`src/rtl/spi_slave.sv`:
```
// spi_slave: SPI mode-0 target, MSB first, fixed DATA_W-bit frames, oversampled on clk
//   clk, rst            system clock, async active-high reset
//   sclk, cs_n, mosi    raw pad inputs from the master (asynchronous to clk)
//   miso, miso_oe       serial data to the master and its pad enable
//   tx_data, tx_load    host word and load strobe; tx_ready = holding register empty
//   rx_data, rx_valid   last complete frame and its one-clk update pulse
//   busy, abort         mid-frame flag; pulse when cs_n rises on a partial frame
module spi_slave #(
    parameter int                DATA_W      = 8,
    parameter int                SYNC_STAGES = 2,
    parameter logic [DATA_W-1:0] IDLE_WORD   = {DATA_W{1'b1}}
) (
    input  logic              clk,
    input  logic              rst,
    input  logic              sclk,
    input  logic              cs_n,
    input  logic              mosi,
    output logic              miso,
    output logic              miso_oe,
    input  logic [DATA_W-1:0] tx_data,
    input  logic              tx_load,
    output logic              tx_ready,
    output logic [DATA_W-1:0] rx_data,
    output logic              rx_valid,
    output logic              busy,
    output logic              abort
);
    localparam int CW = $clog2(DATA_W);

    typedef enum logic {IDLE, ACTIVE} state_t;

    state_t                 state, state_nx;
    logic [SYNC_STAGES-1:0] sclk_sr, cs_sr, mosi_sr;
    logic                   sclk_d, cs_d;
    logic                   sclk_s, cs_s, mosi_s;
    logic                   sclk_rise, sclk_fall, cs_fall, cs_rise;
    logic                   frame_start, rx_sample, tx_shift, end_sel;
    logic [DATA_W-1:0]      tx_buf, tx_sr, rx_sr;
    logic [CW-1:0]          bit_cnt;
    logic                   frame_end;

    assign sclk_s    = sclk_sr[SYNC_STAGES-1];
    assign cs_s      = cs_sr[SYNC_STAGES-1];
    assign mosi_s    = mosi_sr[SYNC_STAGES-1];
    assign sclk_rise = sclk_s & ~sclk_d;
    assign sclk_fall = ~sclk_s & sclk_d;
    assign cs_fall   = ~cs_s & cs_d;
    assign cs_rise   = cs_s & ~cs_d;

    always_ff @(posedge clk or posedge rst) begin
        if (rst) begin
            sclk_sr <= '0;
            cs_sr   <= '1;
            mosi_sr <= '0;
            sclk_d  <= 1'b0;
            cs_d    <= 1'b1;
        end else begin
            sclk_sr <= {sclk_sr[SYNC_STAGES-2:0], sclk};
            cs_sr   <= {cs_sr[SYNC_STAGES-2:0], cs_n};
            mosi_sr <= {mosi_sr[SYNC_STAGES-2:0], mosi};
            sclk_d  <= sclk_s;
            cs_d    <= cs_s;
        end
    end

    always_ff @(posedge clk or posedge rst) begin
        if (rst) state <= IDLE;
        else     state <= state_nx;
    end

    // cs_rise outranks any sclk edge in the same cycle, so that edge is never sampled
    always_comb begin
        state_nx    = (state == IDLE) ? (cs_fall ? ACTIVE : IDLE) : (cs_rise ? IDLE : ACTIVE);
        end_sel     = (state == ACTIVE) && cs_rise;
        frame_start = ((state == IDLE) && cs_fall) || ((state == ACTIVE) && !cs_rise && sclk_fall && frame_end);
        rx_sample   = (state == ACTIVE) && !cs_rise && sclk_rise;
        tx_shift    = (state == ACTIVE) && !cs_rise && sclk_fall && !frame_end;
    end

    always_ff @(posedge clk or posedge rst) begin
        if (rst) begin
            tx_buf    <= '0;
            tx_ready  <= 1'b1;
            tx_sr     <= '0;
            rx_sr     <= '0;
            rx_data   <= '0;
            rx_valid  <= 1'b0;
            abort     <= 1'b0;
            bit_cnt   <= '0;
            frame_end <= 1'b0;
        end else begin
            rx_valid <= 1'b0;
            abort    <= 1'b0;
            // a load coinciding with a frame start lands in tx_buf for the following frame
            if (tx_load && tx_ready) begin
                tx_buf   <= tx_data;
                tx_ready <= 1'b0;
            end else if (frame_start) begin
                tx_ready <= 1'b1;
            end
            if (end_sel) begin
                abort     <= bit_cnt != '0;
                bit_cnt   <= '0;
                frame_end <= 1'b0;
            end else if (frame_start) begin
                tx_sr     <= tx_ready ? IDLE_WORD : tx_buf;
                bit_cnt   <= '0;
                frame_end <= 1'b0;
            end else if (rx_sample) begin
                rx_sr <= {rx_sr[DATA_W-2:0], mosi_s};
                if (bit_cnt == CW'(DATA_W - 1)) begin
                    rx_data   <= {rx_sr[DATA_W-2:0], mosi_s};
                    rx_valid  <= 1'b1;
                    bit_cnt   <= '0;
                    frame_end <= 1'b1;
                end else begin
                    bit_cnt <= bit_cnt + CW'(1);
                end
            end else if (tx_shift) begin
                tx_sr <= {tx_sr[DATA_W-2:0], 1'b0};
            end
        end
    end

    assign miso_oe = state == ACTIVE;
    assign miso    = (state == ACTIVE) & tx_sr[DATA_W-1];
    assign busy    = (state == ACTIVE) && (bit_cnt != '0);
endmodule

```
`config.mk`:
```
export PLATFORM = ihp-sg13g2
export DESIGN_NAME = spi_slave
export DESIGN_NICKNAME = d
export VERILOG_FILES = /design/src/rtl/spi_slave.sv
export SDC_FILE = /design/constraint.sdc
export NUM_CORES = 1
export LEC_CHECK = 0
export BUFFER_PORTS_ARGS = -buffer_cell sg13g2_buf_1
export CAP_MARGIN = 20
export CORE_MARGIN = 20
export CORE_UTILIZATION = 55
export CTS_CLUSTER_SIZE = 8
export DETAILED_ROUTE_END_ITERATION = 8
export PLACE_DENSITY = 0.9
export SLEW_MARGIN = 20
export SYNTH_ARGS = -nofsm -noshare
export SYNTH_HDL_FRONTEND = slang
export SYNTH_SLANG_ARGS = --single-unit
export TNS_END_PERCENT = 100
```
`constraint.sdc`:
```
create_clock -name clk -period 1.5 [get_ports clk]
set_input_delay 0.225 -clock clk [delete_from_list [all_inputs] [get_ports clk]]
set_output_delay 0.225 -clock clk [all_outputs]
set_load 0.01 [all_outputs]
```
# == After elaboration in Yosys (flattened, before gate mapping) ==
# Cells that the tools add are included.
# word_totals
output_inout_bits,14
register_bits,47
word_cells,73
inputBits,14
# classes
n_eq_ne,2
muxes,22
reduce_logical,21
n_addsub,1
bitwise,12
# op_table
operator,count
$mux W8,4
$mux W1,14
$mux W3,4
$logic_and A1 B1 Y1,9
$reduce_bool A3 Y1,3
$not A1 Y1,7
$reduce_and A3 Y1,2
$and A1 B1 Y1,5
$reduce_and A4 Y1,1
$reduce_bool A2 Y1,2
$add A3 B1 Y3 const B,1
$eq A3 B3 Y1 const B,1
$logic_not A1 Y1,2
$ne A2 B2 Y1 const B,1
$reduce_and A2 Y1,1
$logic_or A1 B1 Y1,1

# == Longest topological paths before layout ==
# Gate-level depths: netlist (run 1).
# depth
ltp_word,9
depth_mapped,5
mapped_depth_nobuf,4

# == Worst setup path after synthesis (run 1) ==
# OpenSTA, ideal clock, no wires.
# synth_timing
path_kind,register -> register
start,reg state (netlist: miso_oe)
end,reg tx_sr[7]
synth_period_minus_slack_ns,1.061
path_buffers,0
setup_slack_ns,0.439
arrival_time_ns,0.934
setup_ns,0.127
path_stages_with_launch,5
required_ns,1.373
cell_sequence,dfrbpq_1 -> inv_8 -> nor4_2 -> mux2_1 -> a22oi_1
# synth_between
elab_chain_len,6
elab_cells_between_ends,14
cone_classes,eq/ne: 1; mux: 1; bitwise: 2; reduce/logical: 10
# synth_lines
element,line_no,source
from (decl),32,"state_t state, state_nx;"
from (signal assigned),68,else state <= state_nx;
$logic_and A1 B1 Y1,"75, 76, 77",
$logic_and A1 B1 Y1,"75, 77",
$logic_and A1 B1 Y1,75,frame_start = ((state == IDLE) && cs_fall) || ((state == ACTIVE) && !cs_rise && sclk_fall && frame_end);
$logic_or A1 B1 Y1,75,
$ne A2 B2 Y1 (no source line) / $reduce_bool A2 Y1 (equally long branches),n/a,
$reduce_and A3 Y1 (no source line),n/a,
to (signal assigned),106,tx_sr <= tx_ready ? IDLE_WORD : tx_buf;
to (signal assigned),120,"tx_sr <= {tx_sr[DATA_W-2:0], 1'b0};"
to (decl),38,"logic [DATA_W-1:0] tx_buf, tx_sr, rx_sr;"
# Several ways; a longest one is shown, not always the timed one.
# A chain may end at the register's enable or synchronous reset.

# == Worst setup path in the final report (run 1) ==
# layout_timing
start,reg sclk_sr[1]
end,reg rx_data[2]
# layout_between
elab_chain_len,7
elab_cells_between_ends,9
cone_classes,bitwise: 4; reduce/logical: 5
# layout_lines
element,line_no,source
from (decl),33,"logic [SYNC_STAGES-1:0] sclk_sr, cs_sr, mosi_sr;"
from (signal assigned),58,"sclk_sr <= {sclk_sr[SYNC_STAGES-2:0], sclk};"
$not A1 Y1,46,assign sclk_fall = ~sclk_s & sclk_d;
$and A1 B1 Y1,46,
$logic_and A1 B1 Y1 (2 in a row),75,
$logic_or A1 B1 Y1,75,
$not A1 Y1 (no source line),n/a,
$reduce_and A4 Y1 (no source line) (*),n/a,
to (signal assigned),112,"rx_data <= {rx_sr[DATA_W-2:0], mosi_s};"
to (decl),23,"output logic [DATA_W-1:0] rx_data,"
# Every way passes the cells marked *; elsewhere a longest branch is shown, timed or not.

==> qor.csv, run 1 <==
stage;metric;value;unit
outcome;outcome;complete, no violations;
worst_setup_path;Bufs and invs on worst path;2;
timing;Slew @ Worst Pin;0.320;ns
floorplan;site row count;20;
synth;Yosys top cell by area;dfrbpq_1;
synth;top cell type's share of synthesized area;65.4;%
pwr;Pint;0.00251;W
worst_setup_path;Crit. End Element;flop;
floorplan;die width;120;µm
routing;Iteration-0 DRC Markers;81;
routing;Post-Route WL;5570;µm
timing;Final Skew;0.00674;ns
floorplan;die extent in y;120;µm
synth;Synth top cells by count;dfrbpq_1, mux2_1, nor2_1;
floorplan;# IOs;28;
global_routing;vias in the first global route;1368;
worst_setup_path;Crit path top cell by count;buf_1;
worst_setup_path;CP max FO;7;
clocking;CTS tree;done;
synth;Synth Area per Inst;22.6;µm²
worst_setup_path;Top delay family on crit path;buffers and inverters;
floorplan;starting density of the core;58.4;%
global_routing;first-pass GRT wire length;8850;µm
timing;Max Clock Freq;0.789;GHz
routing;DRC errors left;0;
min_path;HP Class;input port to flop;
synth;synth unique cells;25;
worst_setup_path;Arr. time, crit path;1.37;ns
routing;Via-to-Cell Ratio;6.61;
global_routing;Metal4 Track Usage GR;0.134;%
routing;Metal2 Routed Length;3020;µm
routing;DR WL/cell;27.6;µm
worst_setup_path;Slowest Stage Delay on Critical Path;0.24;ns
global_routing;antenna violations before repair;0;
global_routing;largest net degree at the start of global routing;9;
floorplan;well tap count;0;
worst_setup_path;CP startpoint kind;flop;
clocking;root buf cell;buf_4;
timing;slew margin rel.;87.2;%
timing;max-fanout violation count;0;
clocking;CTS Buffer Depth;2;
synth;Synth Flop Type;dfrbpq_1;
pwr;Sw Ratio;18.0;%
pwr;logic gate share of total power;12.3;%
routing;drt first pass iters;4;
worst_setup_path;CP cell instances;nand3b_1 > nor4_1 > buf_1 > buf_1 > mux2_1;
timing;fin. max-slew vios;0;
synth;sequential share of the synthesized area;65.4;%
finish;final net count;217;
worst_setup_path;CP Data Required Time;1.61;ns
timing;final hold violation count;0;
clocking;worst skew pair latency;0.22;ns
global_routing;GRT Total Usage;5.77;%
place;HPWL after DPL;4330;µm
flow_run;Max-Cap Viols;0;
place;number of port buffers;27;
clocking;Post-CTS Hold Buffers;0;
routing;Routed Metal3 length;2290;µm
pwr;Power Dens Cells;783;nW/µm²
pwr;leakage;157;nW
timing;Final period util;84.5;%
pwr;Clock power frac;15.4;%
global_routing;Metal2 Use GR;15.6;%
place;pre-CTS setup slack;0.284;ns
finish;area of the multi-input gates;1120;µm²
synth;syn_nets;170;
clocking;CTS Sinks;47;
global_routing;grt ovf;0;
pwr;Max VDD drop;7.41;mV
pwr;Seq pwr share;72.3;%
place;Final Wtd Congestion;0.523;
routing;post-route ant nets;0;
finish;fraction of layout cells with a size suffix above 1;6.93;%
synth;Syn Std Cell Area;3520;µm²
clocking;clock-pin slew on the worst setup and hold paths;0.05;ns
synth;cells after synthesis;156;
global_routing;Metal3 Use GR;8.29;%
pwr;Sw Pwr;0.000552;W
finish;Fill cells;275;
synth;most common cell in the synthesized netlist;dfrbpq_1;
finish;Ant. Diodes;0;
finish;Syn-to-layout area delta;11.3;%
worst_setup_path;critical path class;flop to flop;
clocking;Post-CTS Setup Inserts;0;
timing;setup_tns;0;ns
routing;via count;1336;
timing;final count of negative-setup-slack endpoints;0;
floorplan;core area;6020;µm²
timing;fin crit period;1.27;ns
timing;RSZ-0062 raised after global routing;no;
global_routing;GRT Max-Usage Layer;Metal2;
synth;#FFs+latches synth;47;
floorplan;die area;14400;µm²
worst_setup_path;CP max stage cell;dfrbpq_1;
finish;FF/Latch Area;2300;µm²
clocking;Gates resized, CTS repair;0;
synth;largest cells by area after synthesis;dfrbpq_1, mux2_1, o21ai_1;
clocking;Num CTS Buffers;9;
synth;synth warn;1;
routing;Metal4 routed WL;259;µm
clocking;H-tree levels;3;
timing;setup ws final;0.233;ns
-- power by group through the flow --
stage               logic, W  clock network (W)  registers [W]
finish              0.000377           0.000473        0.00222
global route        0.000413           0.000530        0.00224
CTS                 0.000379           0.000481        0.00222
detailed placement  0.000375                  0        0.00224
global placement    0.000348                  0        0.00221
floorplan           0.000287                  0        0.00218
-- cells in the final DEF, fill, tap and decap left out, drive strengths merged, types with 3 or more instances in the layout --
cell type	synthesis	routed
dfrbpq	47	47
nand3	8	8
nor2	11	11
nand2b	4	4
inv	7	8
mux2	24	24
or2	6	6
nor4	3	3
o21ai	10	10
a21oi	8	8
nor2b	9	9
nor3	3	3
buf	6	51
-- cells by family (layout without fill, tap and decap cells) --
kind of cell	after synthesis	count (layout)	synth area share, %
simple gates	48	48	12.4
compound gates	21	21	5.82
buf+inv	13	59	2.73
xor+xnor	3	3	1.24
mux	24	24	12.4
flops	47	47	65.4
-- per-layer routing --
| metal | vias to the layer above | part of all wire [%] |
|---|---|---|
| Metal1 | 667 | - |
| Metal2 | 621 | 54 |
| Metal3 | 48 | 41 |
| Metal4 | 0 | 4.6 |
| Metal5 | - | 0 |
-- cell type report --
cell class	instances	share of cell area, %
Inverter	7	1.30
Clock buffer	9	3.33
Sequential cell	47	58.8
Multi-Input combinational cell	96	28.6
Clock inverter	1	0.139
Timing Repair Buffer	42	7.83
-- registers in the layout (all words and copies together), names as in the netlist, 2 cells and up --
name,cells
cs_sr,2
rx_data,8
tx_sr,8
bit_cnt,3
sclk_sr,2
tx_buf,8
mosi_sr,2
rx_sr,7
-- per-stage QoR --
| stage | power [W] | util (%) | hold WS [ns] | cells | area, µm² |
|---|---|---|---|---|---|
| finish | 0.00307 | 65.0 | 0.0830 | 202 | 3920 |
| global route | 0.00318 | 65.0 | 0.0571 | 202 | 3920 |
| CTS | 0.00308 | 65.0 | 0.0774 | 202 | 3920 |
| detailed placement | 0.00261 | 62.8 | 0.184 | 192 | 3780 |
| global placement | 0.00256 | 62.8 | 0.185 | 192 | 3780 |
| floorplan | 0.00247 | - | 0.184 | 156 | 3520 |
-- final timing paths --
check | from | endpoint | slack (ns) | cells past startpoint
max | sclk_sr[1] | rx_data[2] | 0.23 | 5
max in group asynchronous | rst | tx_buf[4] | 0.78 | 4
max reg2reg | sclk_sr[1] | rx_data[2] | 0.23 | 5
min | sclk | sclk_sr[0] | 0.08 | 1
min in group asynchronous | rst | cs_sr[0] | 0.36 | 2
min reg2reg | sclk_sr[0] | sclk_sr[1] | 0.19 | 0
Power figures use the tool's default switching activity.
==> run 2, diff against run 1 <==
--- a/config.mk
+++ b/config.mk
@@ -8,10 +8,10 @@
 export BUFFER_PORTS_ARGS = -buffer_cell sg13g2_buf_1
 export CAP_MARGIN = 20
 export CORE_MARGIN = 20
-export CORE_UTILIZATION = 55
+export CORE_UTILIZATION = 50
 export CTS_CLUSTER_SIZE = 8
 export DETAILED_ROUTE_END_ITERATION = 8
-export PLACE_DENSITY = 0.9
+export PLACE_DENSITY = 0.86
 export SLEW_MARGIN = 20
 export SYNTH_ARGS = -nofsm -noshare
 export SYNTH_HDL_FRONTEND = slang
==> constraint.sdc (replaced) <==
create_clock -name clk -period 1.15 [get_ports clk]
set_input_delay 0.1725 -clock clk [delete_from_list [all_inputs] [get_ports clk]]
set_output_delay 0.1725 -clock clk [all_outputs]
set_load 0.01 [all_outputs]
==> qor.csv, run 2 (synthesized netlist as in run 1, its figures left out) <==
stage;metric;value;unit;change
finish;Non-Filler Instances;206;;+2.0%
finish;commonest non-fill, non-tap cell in the layout;dfrbpq_1;;
global_routing;grt ovf;0;;unchanged
routing;Via-to-Cell Ratio;6.07;;-8.2%
timing;Final period util;93.8;%;+9.4 points
finish;final net count;221;;+1.8%
floorplan;starting density of the core;53.1;%;-5.3 points
routing;DR WL/cell;24.6;µm;-11%
worst_setup_path;CP max FO;8;;+1
global_routing;Metal3 Use GR;7.29;%;-1.0 points
floorplan;die area;15400;µm²;+6.6%
place;number of port buffers;27;;unchanged
timing;slew margin rel.;86.9;%;-0.37 points
place;Final Wtd Congestion;0.493;;-5.7%
timing;max-fanout violation count;0;;unchanged
place;HPWL after DPL;3960;µm;-8.6%
outcome;outcome;complete, no violations;;
worst_setup_path;register-to-register setup slack;0.07;ns;-0.16 ns
clocking;root buf cell;buf_4;;
flow_run;Max-Cap Viols;0;;unchanged
timing;Max Clock Freq;0.927;GHz;+17%
routing;post-route ant nets;0;;unchanged
global_routing;antenna violations before repair;0;;unchanged
timing;RSZ-0062 raised after global routing;no;;
floorplan;site row count;21;;+5.0%
finish;Final Cell Area;3960;µm²;+1.2%
clocking;clock-pin slew on the worst setup and hold paths;0.04;ns;about the same
worst_setup_path;Worst setup endpoint;rx_data[3];;
timing;Slew @ Worst Pin;0.330;ns;+0.00940 ns
routing;DRC errors left;0;;unchanged
finish;Ant. Diodes;0;;unchanged
worst_setup_path;CP Data Required Time;1.27;ns;-0.34 ns
global_routing;Metal2 Use GR;12.5;%;-3.1 points
routing;Iteration-0 DRC Markers;55;;-32%
timing;fin crit period;1.08;ns;-0.188 ns
worst_setup_path;CP startpoint kind;flop;;
worst_setup_path;Crit. End Element;flop;;
worst_setup_path;Arr. time, crit path;1.20;ns;-0.17 ns
worst_setup_path;worst r2r src;sclk_sr[1];;
place;placed cells;194;;+1.0%
finish;most frequent cells in the layout;dfrbpq_1, buf_1, mux2_1, nor2_1, o21ai_1;;
global_routing;first-pass GRT wire length;8040;µm;-9.2%
floorplan;die width;124;µm;+3.3%
pwr;Max VDD drop;6.68;mV;-9.8%
routing;Post-Route WL;5080;µm;-8.9%
pwr;leakage;191;nW;+22%
timing;Final Skew;0.00536;ns;-0.00138 ns
global_routing;vias in the first global route;1295;;-5.3%
global_routing;GRT Total Usage;4.78;%;-0.99 points
clocking;CTS Sinks;47;;unchanged
timing;setup_tns;0;ns;unchanged
clocking;Num CTS Buffers;9;;unchanged
routing;via count;1251;;-6.4%
worst_setup_path;Worst R2R End;rx_data[3];;
floorplan;die extent in y;124;µm;+3.3%
finish;Top Registers;rx_data: 8 flops, tx_buf: 8 flops, tx_sr: 8 flops;;
clocking;H-tree levels;3;;unchanged
clocking;CTS tree;done;;
timing;final count of negative-setup-slack endpoints;0;;unchanged
worst_setup_path;critical path class;flop to flop;;
worst_setup_path;worst r2r path cells;4;;-1
global_routing;Metal4 Track Usage GR;0;%;-0.13 points
global_routing;GRT Max-Usage Layer;Metal2;;
min_path;HP Class;input port to flop;;
floorplan;# IOs;28;;unchanged
place;Area after DPL;3800;µm²;+0.53%
timing;final hold slack;0.0181;ns;-0.0649 ns
finish;Syn-to-layout area delta;12.6;%;
clocking;CTS Buffer Depth;2;;unchanged
floorplan;well tap count;0;;unchanged
timing;final hold violation count;0;;unchanged
timing;fin. max-slew vios;0;;unchanged
clocking;worst skew pair latency;0.23;ns;about the same
worst_setup_path;CP Launch Point;sclk_sr[1];;
floorplan;core area;6630;µm²;+10%
routing;drt first pass iters;4;;unchanged
global_routing;largest net degree at the start of global routing;9;;unchanged
pwr;Power Dens Cells;1000;nW/µm²;+28%
finish;fraction of layout cells with a size suffix above 1;9.22;%;+2.3 points
## run 2: cell types whose count changed in the layout (fill, tap and decap cells not counted), sizes merged
cell,previous run,this run
buf,51,54
dlygate4sd3,0,1
## run 2: how the worst min path moves through the flow
stage / slack (ns) / end / cells after the start / start
after floorplan: 0.18 / cs_sr[1] / 0 / cs_sr[0]
after global placement: 0.18 / cs_sr[1] / 0 / cs_sr[0]
after detailed placement: 0.19 / sclk_sr[1] / 0 / sclk_sr[0]
after CTS: 0.01 / mosi_sr[0] / 1 / mosi
after global routing: 0.01 / sclk_sr[0] / 1 / sclk
final: 0.02 / sclk_sr[0] / 1 / sclk
## run 2: final cells by class
class,count,area (µm²)
clock inverters,1,5.44
flip-flops and latches,47,2300
multi-input cells,96,1120
repair buffers,46,352
clock buffers,9,131
inverters,7,52.6
fillers,321,2670
## run 2: routing by layer
layer   routed length [µm]  vias to the layer above
Metal1                   -                      673
Metal2                2770                      548
Metal3                2230                       30
Metal4                  83                        0
Metal5                   0                        -
## run 2: per-stage QoR
stage	total power (W)	setup slack (ns)	utilization, %
2_1_floorplan	0.00322	0.0888	-
3_3_place_gp	0.00336	0.0742	57.3
3_5_place_dp	0.00339	0.0238	57.3
4_1_cts	0.00399	0.0101	59.4
5_1_grt	0.00412	0.00916	59.8
6_report	0.00398	0.0710	59.8
## run 2: critical path, stage by stage (launching register included)
cell      delay [ns]
dfrbpq_1        0.23
nand3b_1        0.15
nor4_1          0.20
buf_2           0.20
mux2_1          0.18
## run 2: repair_timing
item,CTS,global route
setup endpoints to repair,0,10
setup buffers,0,1
resized for setup,0,1
endpoints found under the hold margin,0,1
hold buffers,0,1
## run 2: where the power goes
| group | total, W | switching, W | internal (W) |
|---|---|---|---|
| clock network | 0.000622 | 0.000333 | 0.000290 |
| registers | 0.00287 | 0.000153 | 0.00272 |
| logic | 0.000486 | 0.000207 | 0.000279 |
| total | 0.00398 | 0.000693 | 0.00328 |
==> run 3, diff against run 2 <==
--- a/config.mk
+++ b/config.mk
@@ -11,6 +11,7 @@
 export CORE_UTILIZATION = 50
 export CTS_CLUSTER_SIZE = 8
 export DETAILED_ROUTE_END_ITERATION = 8
+export GPL_TIMING_DRIVEN = 0
 export PLACE_DENSITY = 0.86
 export SLEW_MARGIN = 20
 export SYNTH_ARGS = -nofsm -noshare
==> qor.csv, run 3 (synthesized netlist as in run 1, its figures left out) <==
stage;metric;value;unit;change
outcome;outcome;complete, no violations;;
pwr;Power Dens Cells;981;nW/µm²;-2.3%
routing;Post-Route WL;5360;µm;+5.5%
worst_setup_path;CP max stage cell;dfrbpq_2;;
finish;Final Util;61.4;%;+1.6 points
flow_run;Max-Cap Viols;0;;unchanged
pwr;Max VDD drop;10.5;mV;+56%
worst_setup_path;CP cell instances;inv_8 > buf_2 > nor4_2 > buf_4 > mux2_1 > a22oi_1;;
timing;final hold slack;0.0504;ns;+0.0323 ns
floorplan;die area;15400;µm²;unchanged
finish;fraction of layout cells with a size suffix above 1;10.7;%;+1.5 points
clocking;CTS Buffer Depth;2;;unchanged
pwr;leakage;189;nW;-1.4%
global_routing;grt ovf;0;;unchanged
worst_setup_path;CP startpoint kind;flop;;
clocking;worst skew pair latency;0.23;ns;about the same
clocking;Num CTS Buffers;9;;unchanged
global_routing;first-pass GRT wire length;8360;µm;+4.0%
place;HPWL after DPL;3960;µm;about the same
clocking;clock-pin slew on the worst setup and hold paths;0.04;ns;about the same
routing;Metal4 routed WL;137;µm;+65%
floorplan;# IOs;28;;unchanged
floorplan;well tap count;0;;unchanged
routing;drt first pass iters;4;;unchanged
routing;Metal2 Routed Length;2820;µm;+1.9%
floorplan;core area;6630;µm²;unchanged
floorplan;die extent in y;124;µm;unchanged
worst_setup_path;CP max FO;8;;unchanged
place;Area after DPL;3820;µm²;+0.48%
finish;most frequent cells in the layout;buf_1, dfrbpq_1, mux2_1, buf_4, nor2_1;;
global_routing;GRT Total Usage;5.07;%;+0.29 points
finish;Ant. Diodes;0;;unchanged
timing;final count of negative-setup-slack endpoints;0;;unchanged
routing;DR WL/cell;24.9;µm;+1.1%
timing;fin crit period;1.11;ns;+0.0360 ns
global_routing;antenna violations before repair;0;;unchanged
routing;via count;1301;;+4.0%
worst_setup_path;critical path class;flop to flop;;
floorplan;die width;124;µm;unchanged
min_path;HP Class;input port to flop;;
worst_setup_path;Arr. time, crit path;1.22;ns;+0.02 ns
timing;max-fanout violation count;0;;unchanged
worst_setup_path;Crit. End Element;flop;;
floorplan;site row count;21;;unchanged
timing;final hold violation count;0;;unchanged
routing;Via-to-Cell Ratio;6.05;;-0.36%
clocking;H-tree levels;3;;unchanged
routing;Routed Metal3 length;2400;µm;+7.7%
global_routing;vias in the first global route;1353;;+4.5%
timing;setup_tns;0;ns;unchanged
worst_setup_path;CP Data Required Time;1.25;ns;-0.02 ns
global_routing;largest net degree at the start of global routing;9;;unchanged
clocking;CTS tree;done;;
timing;Slew @ Worst Pin;0.336;ns;+0.00651 ns
finish;Syn-to-layout area delta;15.7;%;
timing;Final Skew;0.00335;ns;-0.00201 ns
clocking;CTS Sinks;47;;unchanged
timing;Max Clock Freq;0.897;GHz;-3.2%
finish;Final Cell Area;4070;µm²;+2.7%
timing;slew margin rel.;86.6;%;-0.26 points
floorplan;starting density of the core;53.1;%;unchanged
timing;Final period util;97.0;%;+3.1 points
routing;post-route ant nets;0;;unchanged
clocking;root buf cell;buf_4;;
routing;DRC errors left;0;;unchanged
finish;commonest non-fill, non-tap cell in the layout;buf_1;;
place;Final Wtd Congestion;0.494;;+0.24%
worst_setup_path;Slowest Stage Delay on Critical Path;0.22;ns;about the same
place;number of port buffers;27;;unchanged
finish;final net count;230;;+4.1%
routing;Iteration-0 DRC Markers;47;;-15%
finish;Top Registers;rx_data: 8 flops, tx_buf: 8 flops, tx_sr: 8 flops;;
timing;fin. max-slew vios;0;;unchanged
## run 3: layer usage
metal	part of all wire, %	vias to the layer above	global-route usage [%]
Metal1	-	695	-
Metal2	53	576	12.5
Metal3	45	30	8.25
Metal4	2.6	0	0.0912
Metal5	0	-	0
## run 3: final timing paths
kind | start | to | slack (ns) | cells past startpoint
setup reg to reg | miso_oe | tx_sr[7] | 0.04 | 6
max in group asynchronous | rst | cs_sr[0] | 0.34 | 5
hold reg to reg | sclk_sr[0] | sclk_sr[1] | 0.20 | 0
hold / removal | cs_n | cs_sr[0] | 0.05 | 2
setup / recovery | miso_oe | tx_sr[7] | 0.04 | 6
min in group asynchronous | rst | rx_sr[0] | 0.28 | 3
## run 3: critical path, delay by kind of cell (launching register included)
kind                   cells  cell delay, ns
buffers and inverters      3            0.32
AND/OR/NAND/NOR            1            0.18
multiplexers               1            0.17
flip-flops                 1            0.22
AO/OA/AOI/OAI              1            0.10
## run 3: area by class of cell
type,instances,area (µm²)
Inverter,7,52.6
Sequential cell,47,2310
Clock buffer,9,131
Buffer,6,45.4
Fill cell,308,2560
Clock inverter,1,5.44
Multi-Input combinational cell,96,1130
Timing Repair Buffer,49,397
## run 3: where the power goes
group	internal, W	switching (W)
Combinational	0.000287	0.000215
Sequential	0.00272	0.000150
Clock	0.000290	0.000330
Total	0.00330	0.000695
## run 3: per-stage QoR
stage | power [W] | setup WS [ns] | std cells
floorplan | 0.00322 | 0.0888 | 156
global placement | 0.00334 | -0.0309 | 183
detailed placement | 0.00338 | -0.215 | 197
CTS | 0.00400 | 0.00104 | 209
global route | 0.00414 | -0.0133 | 215
finish | 0.00399 | 0.0350 | 215
## run 3: repair_timing
action | CTS | global route
setup buffers | 2 | 4
hold endpoints to repair | 0 | 2
hold buffers | 0 | 2
pin swaps | 1 | 2
resized for setup | 6 | 3
endpoints found under the setup margin | 19 | 14
